==> config.mk <==
export PLATFORM = asap7
export DESIGN_NAME = fb_pattern_writer_flat
export DESIGN_NICKNAME = d
export VERILOG_FILES = /design/src/rtl/fb_pkg.sv /design/src/rtl/fb_pattern_writer_if.sv /design/src/rtl/step_timer.sv /design/src/rtl/fb_pattern_writer.sv /design/src/flat_wrapper.sv
export SDC_FILE = /design/constraint.sdc
export NUM_CORES = 1
export LEC_CHECK = 0
export ABC_AREA = 0
export BUFFER_PORTS_ARGS = -buffer_cell BUFx2_ASAP7_75t_R
export CAP_MARGIN = 25
export CORE_ASPECT_RATIO = 0.7
export CORE_UTILIZATION = 45
export CORNER = WC
export DETAILED_ROUTE_END_ITERATION = 12
export GPL_ROUTABILITY_DRIVEN = 0
export PLACE_DENSITY = 0.66
export SLEW_MARGIN = 20
export SYNTH_ARGS = -nofsm -noshare
export SYNTH_HDL_FRONTEND = slang
export SYNTH_SLANG_ARGS = --single-unit
==> constraint.sdc <==
# times in ps, capacitances in fF
create_clock -name clk -period 430 [get_ports clk]
set_clock_uncertainty 5 [all_clocks]
set_input_delay 0 -clock clk [delete_from_list [all_inputs] [get_ports clk]]
set_output_delay 0 -clock clk [all_outputs]
set_load 2 [all_outputs]
==> src/rtl/fb_pkg.sv <==
// Shared types for the framebuffer pattern engine: mode and FSM state encodings,
// default geometry and the per-mode pixel byte.
package fb_pkg;

    typedef enum logic [1:0] {
        MODE_WALK    = 2'd0,
        MODE_FILL    = 2'd1,
        MODE_CLEAR   = 2'd2,
        MODE_CHECKER = 2'd3
    } mode_t;

    typedef enum logic [1:0] {
        ST_IDLE      = 2'd0,
        ST_STEP_WAIT = 2'd1,
        ST_ISSUE     = 2'd2,
        ST_WAIT_ACK  = 2'd3
    } state_t;

    localparam int FB_WIDTH_DEF  = 128;
    localparam int FB_HEIGHT_DEF = 64;
    localparam int COORD_W_DEF   = 8;

    // Checkerboard only needs the coordinate LSBs: parity of x+y equals x^y bit 0.
    function automatic logic [7:0] pattern_byte(input mode_t m, input logic [7:0] fill,
                                                input logic x_lsb, input logic y_lsb);
        logic [7:0] b;
        b = 8'h00;
        case (m)
            MODE_WALK:    b = 8'hFF;
            MODE_FILL:    b = fill;
            MODE_CLEAR:   b = 8'h00;
            MODE_CHECKER: b = (x_lsb ^ y_lsb) ? 8'hFF : 8'h00;
            default:      b = 8'h00;
        endcase
        return b;
    endfunction

endpackage

==> src/rtl/fb_pattern_writer_if.sv <==
// Framebuffer write port as seen by the pattern writer (master) and the framebuffer (slave).
// Handshake: the master raises fb_we only when fb_busy and fb_w_data_valid are both low,
// holds fb_we, fb_w_xpos, fb_w_ypos and fb_din stable until the cycle fb_w_data_valid is
// high, then drops fb_we for at least one cycle before the next write.
interface fb_pattern_writer_if #(
    parameter int COORD_W = 8
);
    logic               fb_busy;
    logic               fb_w_data_valid;
    logic               fb_we;
    logic [COORD_W-1:0] fb_w_xpos;
    logic [COORD_W-1:0] fb_w_ypos;
    logic [7:0]         fb_din;

    modport master (
        input  fb_busy, fb_w_data_valid,
        output fb_we, fb_w_xpos, fb_w_ypos, fb_din
    );

    modport slave (
        output fb_busy, fb_w_data_valid,
        input  fb_we, fb_w_xpos, fb_w_ypos, fb_din
    );
endinterface

==> src/rtl/step_timer.sv <==
// Loadable down-counter; expire is high during an enabled cycle once the count has hit zero.
module step_timer #(
    parameter int W = 8
) (
    input  logic         clk,
    input  logic         rst,
    input  logic         load,
    input  logic [W-1:0] load_val,
    input  logic         en,
    output logic         expire
);
    logic [W-1:0] cnt_q;

    always_ff @(posedge clk) begin
        if (rst) begin
            cnt_q <= '0;
        end else if (load) begin
            cnt_q <= load_val;
        end else if (en && (cnt_q != '0)) begin
            cnt_q <= cnt_q - 1'b1;
        end
    end

    assign expire = en && (cnt_q == '0);
endmodule

==> src/rtl/fb_pattern_writer.sv <==
// Pattern engine driving the monochrome framebuffer write port: timed walk, fill, clear
// and checkerboard, with start/stop control, a frame-done pulse and an ack watchdog.
module fb_pattern_writer
    import fb_pkg::*;
#(
    parameter int         FB_WIDTH    = FB_WIDTH_DEF,
    parameter int         FB_HEIGHT   = FB_HEIGHT_DEF,
    parameter int         COORD_W     = COORD_W_DEF,
    parameter int         STEP_CYCLES = 27000000,
    parameter logic [7:0] FILL_VALUE  = 8'hFF,
    parameter int         ACK_TIMEOUT = 1024
) (
    input  logic                clk,
    input  logic                rst,
    input  logic                start,
    input  logic                stop,
    input  logic [1:0]          mode,
    output logic                active,
    output logic                done,
    output logic                err,
    output state_t              dbg_state,
    fb_pattern_writer_if.master fb
);
    localparam int STEP_W = $clog2(STEP_CYCLES + 1);
    localparam int WD_W   = $clog2(ACK_TIMEOUT + 1);
    localparam logic [COORD_W-1:0] X_LAST    = COORD_W'(FB_WIDTH - 1);
    localparam logic [COORD_W-1:0] Y_LAST    = COORD_W'(FB_HEIGHT - 1);
    localparam logic [STEP_W-1:0]  STEP_LOAD = STEP_W'(STEP_CYCLES - 1);
    localparam logic [WD_W-1:0]    WD_LOAD   = WD_W'(ACK_TIMEOUT - 1);

    state_t             state_q, state_d;
    mode_t              mode_q, mode_d;
    logic [COORD_W-1:0] x_q, x_d, y_q, y_d;
    logic [COORD_W-1:0] xpos_q, xpos_d, ypos_q, ypos_d;
    logic [7:0]         din_q, din_d;
    logic               we_q, we_d;
    logic               stop_pend_q, stop_pend_d;
    logic               active_q, done_q, done_d, err_q, err_d;
    logic               step_load, step_exp, wd_load, wd_exp;
    logic               last_pos;
    logic [COORD_W-1:0] x_adv, y_adv;

    // Raster advance: x wraps into a y increment, y wraps back to the top row.
    assign last_pos = (x_q == X_LAST) && (y_q == Y_LAST);
    assign x_adv    = (x_q == X_LAST) ? '0 : x_q + 1'b1;
    assign y_adv    = (x_q != X_LAST) ? y_q : ((y_q == Y_LAST) ? '0 : y_q + 1'b1);

    always_comb begin
        state_d     = state_q;
        mode_d      = mode_q;
        x_d         = x_q;
        y_d         = y_q;
        xpos_d      = xpos_q;
        ypos_d      = ypos_q;
        din_d       = din_q;
        we_d        = we_q;
        stop_pend_d = stop_pend_q;
        done_d      = 1'b0;
        err_d       = err_q;
        case (state_q)
            ST_IDLE: begin
                stop_pend_d = 1'b0;
                if (start) begin
                    mode_d  = mode_t'(mode);
                    x_d     = '0;
                    y_d     = '0;
                    err_d   = 1'b0;
                    state_d = (mode_t'(mode) == MODE_WALK) ? ST_STEP_WAIT : ST_ISSUE;
                end
            end
            ST_STEP_WAIT: begin
                if (stop)          state_d = ST_IDLE;
                else if (step_exp) state_d = ST_ISSUE;
            end
            ST_ISSUE: begin
                if (stop) begin
                    state_d = ST_IDLE;
                end else if (!fb.fb_busy && !fb.fb_w_data_valid) begin
                    we_d    = 1'b1;
                    xpos_d  = x_q;
                    ypos_d  = y_q;
                    din_d   = pattern_byte(mode_q, FILL_VALUE, x_q[0], y_q[0]);
                    state_d = ST_WAIT_ACK;
                end
            end
            ST_WAIT_ACK: begin
                if (stop) stop_pend_d = 1'b1;
                // An ack arriving on the watchdog's final cycle still counts as success.
                if (fb.fb_w_data_valid) begin
                    we_d = 1'b0;
                    x_d  = x_adv;
                    y_d  = y_adv;
                    if (stop || stop_pend_q) begin
                        state_d = ST_IDLE;
                    end else if (mode_q == MODE_WALK) begin
                        state_d = ST_STEP_WAIT;
                    end else if (last_pos) begin
                        done_d  = 1'b1;
                        state_d = ST_IDLE;
                    end else begin
                        state_d = ST_ISSUE;
                    end
                end else if (wd_exp) begin
                    we_d    = 1'b0;
                    err_d   = 1'b1;
                    state_d = ST_IDLE;
                end
            end
            default: state_d = ST_IDLE;
        endcase
    end

    assign step_load = (state_d == ST_STEP_WAIT) && (state_q != ST_STEP_WAIT);
    assign wd_load   = (state_d == ST_WAIT_ACK) && (state_q != ST_WAIT_ACK);

    always_ff @(posedge clk) begin
        if (rst) begin
            state_q     <= ST_IDLE;
            mode_q      <= MODE_WALK;
            x_q         <= '0;
            y_q         <= '0;
            xpos_q      <= '0;
            ypos_q      <= '0;
            din_q       <= '0;
            we_q        <= 1'b0;
            stop_pend_q <= 1'b0;
            active_q    <= 1'b0;
            done_q      <= 1'b0;
            err_q       <= 1'b0;
        end else begin
            state_q     <= state_d;
            mode_q      <= mode_d;
            x_q         <= x_d;
            y_q         <= y_d;
            xpos_q      <= xpos_d;
            ypos_q      <= ypos_d;
            din_q       <= din_d;
            we_q        <= we_d;
            stop_pend_q <= stop_pend_d;
            active_q    <= (state_d != ST_IDLE);
            done_q      <= done_d;
            err_q       <= err_d;
        end
    end

    step_timer #(.W(STEP_W)) u_step (
        .clk(clk), .rst(rst), .load(step_load), .load_val(STEP_LOAD),
        .en(state_q == ST_STEP_WAIT), .expire(step_exp)
    );

    step_timer #(.W(WD_W)) u_wdog (
        .clk(clk), .rst(rst), .load(wd_load), .load_val(WD_LOAD),
        .en(state_q == ST_WAIT_ACK), .expire(wd_exp)
    );

    assign active       = active_q;
    assign done         = done_q;
    assign err          = err_q;
    assign dbg_state    = state_q;
    assign fb.fb_we     = we_q;
    assign fb.fb_w_xpos = xpos_q;
    assign fb.fb_w_ypos = ypos_q;
    assign fb.fb_din    = din_q;
endmodule

==> src/flat_wrapper.sv <==
// flat-port wrapper written by rule: the top's interface ports become plain ports
module fb_pattern_writer_flat import fb_pkg::*;
#(
    parameter int         FB_WIDTH    = FB_WIDTH_DEF,
    parameter int         FB_HEIGHT   = FB_HEIGHT_DEF,
    parameter int         COORD_W     = COORD_W_DEF,
    parameter int         STEP_CYCLES = 27000000,
    parameter logic [7:0] FILL_VALUE  = 8'hFF,
    parameter int         ACK_TIMEOUT = 1024
)
  (clk, rst, start, stop, mode, active, done, err, dbg_state, fb_fb_busy, fb_fb_w_data_valid, fb_fb_we, fb_fb_w_xpos, fb_fb_w_ypos, fb_fb_din);
  fb_pattern_writer_if #(.COORD_W(COORD_W)) fb_i ();
  input  logic clk;
  input  logic rst;
  input  logic start;
  input  logic stop;
  input  logic [1:0] mode;
  output logic active;
  output logic done;
  output logic err;
  output state_t dbg_state;
  input wire logic [$bits(fb_i.fb_busy)-1:0] fb_fb_busy;
  input wire logic [$bits(fb_i.fb_w_data_valid)-1:0] fb_fb_w_data_valid;
  output wire logic [$bits(fb_i.fb_we)-1:0] fb_fb_we;
  output wire logic [$bits(fb_i.fb_w_xpos)-1:0] fb_fb_w_xpos;
  output wire logic [$bits(fb_i.fb_w_ypos)-1:0] fb_fb_w_ypos;
  output wire logic [$bits(fb_i.fb_din)-1:0] fb_fb_din;
  assign fb_i.fb_busy = fb_fb_busy;
  assign fb_i.fb_w_data_valid = fb_fb_w_data_valid;
  assign fb_fb_we = fb_i.fb_we;
  assign fb_fb_w_xpos = fb_i.fb_w_xpos;
  assign fb_fb_w_ypos = fb_i.fb_w_ypos;
  assign fb_fb_din = fb_i.fb_din;
  fb_pattern_writer #(.FB_WIDTH(FB_WIDTH), .FB_HEIGHT(FB_HEIGHT), .COORD_W(COORD_W), .STEP_CYCLES(STEP_CYCLES), .FILL_VALUE(FILL_VALUE), .ACK_TIMEOUT(ACK_TIMEOUT)) u_core (.clk(clk), .rst(rst), .start(start), .stop(stop), .mode(mode), .active(active), .done(done), .err(err), .dbg_state(dbg_state), .fb(fb_i));
endmodule
==> summary.md <==
| Metric | Value |
|---|---|
| # clock sinks | 78 |
| Sequential area share after synthesis | 39.8% |
| Asr flop ratio synth | 0% |
| Syn. warnings | 1 |
| CTS Buffer Depth | 2 |
| Failing checks | setup timing |
| Crit path launch type | flop |
| P per Cell Area | 5860 mW/mm^2 |
| Area of the mapped netlist | ~57 sq um |
| Syn_nets | 440 |
| Main flop type after synthesis | DFFHQNx1 |
| Final Cell Area | 69.4 sq um |
| GR Util All Layers | 7.21% |
| Arr. time, crit path | 530 ps |
| CTS root buf | BUFx4 |
| Largest net degree at the start of global routing | 29 |
| Post-synthesis area per instance | approximately 0.13 sq um |
| I/O pins | 38 |
| CP max FO | 4 |
| Clock share of power | between 30% and 40% |
| Die area | 177 sq um |
| Antenna Cells | 0 |
| Final setup viols | 28 |
| HPWL Detailed | about 750 microns |
| Fillers | 665 |
| Top-area cell type share of the netlist area | 39.8% |
| Row cnt | 34 |
| Reg2reg setup slack | -34 ps |
| Inserted Clock Buffers | 9 |
| Final nets | 543 |
| Mapped Cells | 432 |
| Initial Utilization | roughly 46% |
| Die W | 15.5 microns |
| Sequential share of power | 45.5% |
| Fin crit share | 108% |
| Die height | 11.4 microns |
| Vias post-DR | 3983 |
| Post-synthesis register bit count | 78 |
| CP Class | reg2reg |
| Achievable Freq | 2160 MHz |
| Fin. max-slew vios | 0 |
| Vias per cell | 6.55 |
| Area of the multi-input gates | between 20 and 30 sq um |
| WL/cell | ~1.7 microns |
| Drt total wl | 1.01 mm |
| CP Capture Type | flop |
| WP data required | 496 ps |
| Worst slew margin relative to its limit | 36.2% |
| I/O Buffers | 37 |
| Final setup TNS | -773 ps |
| Worst-path clk slew | 38 ps |
| CTS tree | done |
| TritonRoute pass-1 iters | 3 |
| Post-DRT Antenna Nets | 0 |
| Post-DP Area | 65.2 sq um |
| P_sw | 0.103 mW |
| First-pass GRT wire length | 1.69 mm |
| Register area | 22.7 sq um |
| Worst min path class | in2reg |
| Run status | finished, violations left |
| Gr ovfl total | 0 |
| Maxcap violations | 0 |
| Final worst slack | -33.9 ps |
| Area Overhead vs Synth | 21.4% |
| Remaining DRCs | 0 |
| VDD IR max | 1.77 mV |
| Post-synth top cells | DFFHQNx1 (78), BUFx2 (45), INVx1 (42), AND3x1 (34), NAND2x1 (31) |
| Sw Share | 25.3% |
| Gate power share | 20.1% |
| RSZ-0062 raised after global routing | yes |
| DRC violation total after the first TritonRoute iteration | 65 |
| Minimum clock period | between 400 and 500 ps |
| Internal Power | slightly above 0.3 mW |
| Worst-Skew Late Latency | a little over 90 ps |
| H-tree levels | 3 |
| P_leak | 1010 nW |
| Post-synth cell types | 32 |
| Most common cell in the netlist | DFFHQNx1 |
| Synth top area cells | DFFHQNx1 (40%), XNOR2x2 (6.2%), BUFx2 (5.7%) |
| Cell taking the most area after synthesis | DFFHQNx1 |
| Core ar. | 123 sq um |
| Worst Tran Pin Value | 204 ps |
| Final Hold Vio Count | 0 |
| Vias in the first global route | 3714 |
| Share of post-route cells with drive strength above 1 | 48.0% |
[timing repair]
action | 4_1_cts | 5_1_grt
pin swaps | 13 | 11
gates resized for setup | 7 | 8
hold buffers | 12 | 0
gates cloned | 2 | 0
endpoints found under the setup margin | 28 | 36
setup buffers | 5 | 1
hold endpoints to repair | 13 | 0
[final cells by class]
type / instances / share of cell area [%]
tap: 68 / 2.86
inverter: 43 / 2.75
clock buffer: 14 / 3.15
multi-input combinational: 262 / 42.4
sequential: 78 / 32.8
timing repair buffer: 141 / 15.8
clock inverter: 2 / 0.252
[power groups by stage]
stage | registers, mW | logic (mW) | clock network [mW]
3_3_place_gp | 0.192 | 0.0764 | 0
3_5_place_dp | 0.192 | 0.0773 | 0
2_1_floorplan | 0.193 | 0.0583 | 0
5_1_grt | 0.185 | 0.0859 | 0.147
6_report | 0.185 | 0.0818 | 0.140
4_1_cts | 0.185 | 0.0808 | 0.141
[worst paths after layout]
path                                               from                      to  depth (start not counted)
worst max-delay path            u_core.u_step.cnt_q[20]  u_core.u_step.cnt_q[6]                          7
worst min-delay path                 fb_fb_w_data_valid           u_core.x_q[0]                          5
worst max register to register  u_core.u_step.cnt_q[20]  u_core.u_step.cnt_q[6]                          7
worst min register to register               u_core.err              u_core.err                          2
[critical path, cell delays in order, from the launching register on]
cell and delay (ps):
DFFHQNx1 92, AND5x2 68, AND5x2 70, AND3x1 44
AOI211x1 31, BUFx2 49, NAND2x1 34, AND3x1 49
[per-stage QoR]
step / power (mW) / instances / hold WS, ps / util (%) / setup slack, ps
global placement: 0.268 / 573 / 55.0 / 52.8 / -27.6
detailed placement: 0.269 / 573 / 55.5 / 52.8 / -36.1
CTS: 0.407 / 607 / 15.6 / 55.9 / -38.9
floorplan: 0.252 / 432 / 24.6 / - / -60.3
global route: 0.418 / 608 / 16.2 / 56.2 / -48.6
finish: 0.406 / 608 / 18.3 / 56.2 / -33.9
[registers in the layout (all words and copies together), names as in the netlist]
| signal | cells |
|---|---|
| u_core.u_step.cnt_q | 25 |
| u_core.u_wdog.cnt_q | 11 |
| u_core.fb.fb_w_xpos | 8 |
| u_core.fb.fb_w_ypos | 8 |
| u_core.x_q | 8 |
| u_core.y_q | 8 |
| u_core.dbg_state | 2 |
| u_core.mode_q | 2 |
| u_core.active | 1 |
| u_core.done | 1 |
| u_core.err | 1 |
| u_core.fb.fb_din | 1 |
| u_core.fb.fb_we | 1 |
| u_core.stop_pend_q | 1 |
[per-layer routing]
layer	wire length, microns	track usage (%)
M7	0	0
M6	0	0
M5	26	2.08
M4	73	2.46
M3	443	12.9
M2	470	18.0
[cell families after synthesis]
kind of cell              after synthesis  synth area share, %
DFF                                    78                 39.8
xor gates and xnor gates               34                 9.54
AOI/OAI and AO/OA                      79                 15.8
and+or+nand+nor                       148                 25.0
buffers and inverters                  93                 9.87
[placed cells by master, fill, tap and decap left out, types with 4 or more instances in the layout]
cell / count
AND5x1: 4
AND4x1: 18
OA21x2: 10
AO21x1: 7
NAND2x1: 32
AND2x2: 17
DFFHQNx1: 78
OAI21x1: 8
AOI21x1: 25
BUFx2: 125
OR3x1: 8
BUFx6f: 7
OR4x1: 7
NOR2x1: 9
OA211x2: 25
XOR2x2: 12
XNOR2x2: 22
BUFx3: 9
INVx1: 41
AND3x1: 32
BUFx4: 9
OR2x2: 4
Power figures use the tool's default switching activity.
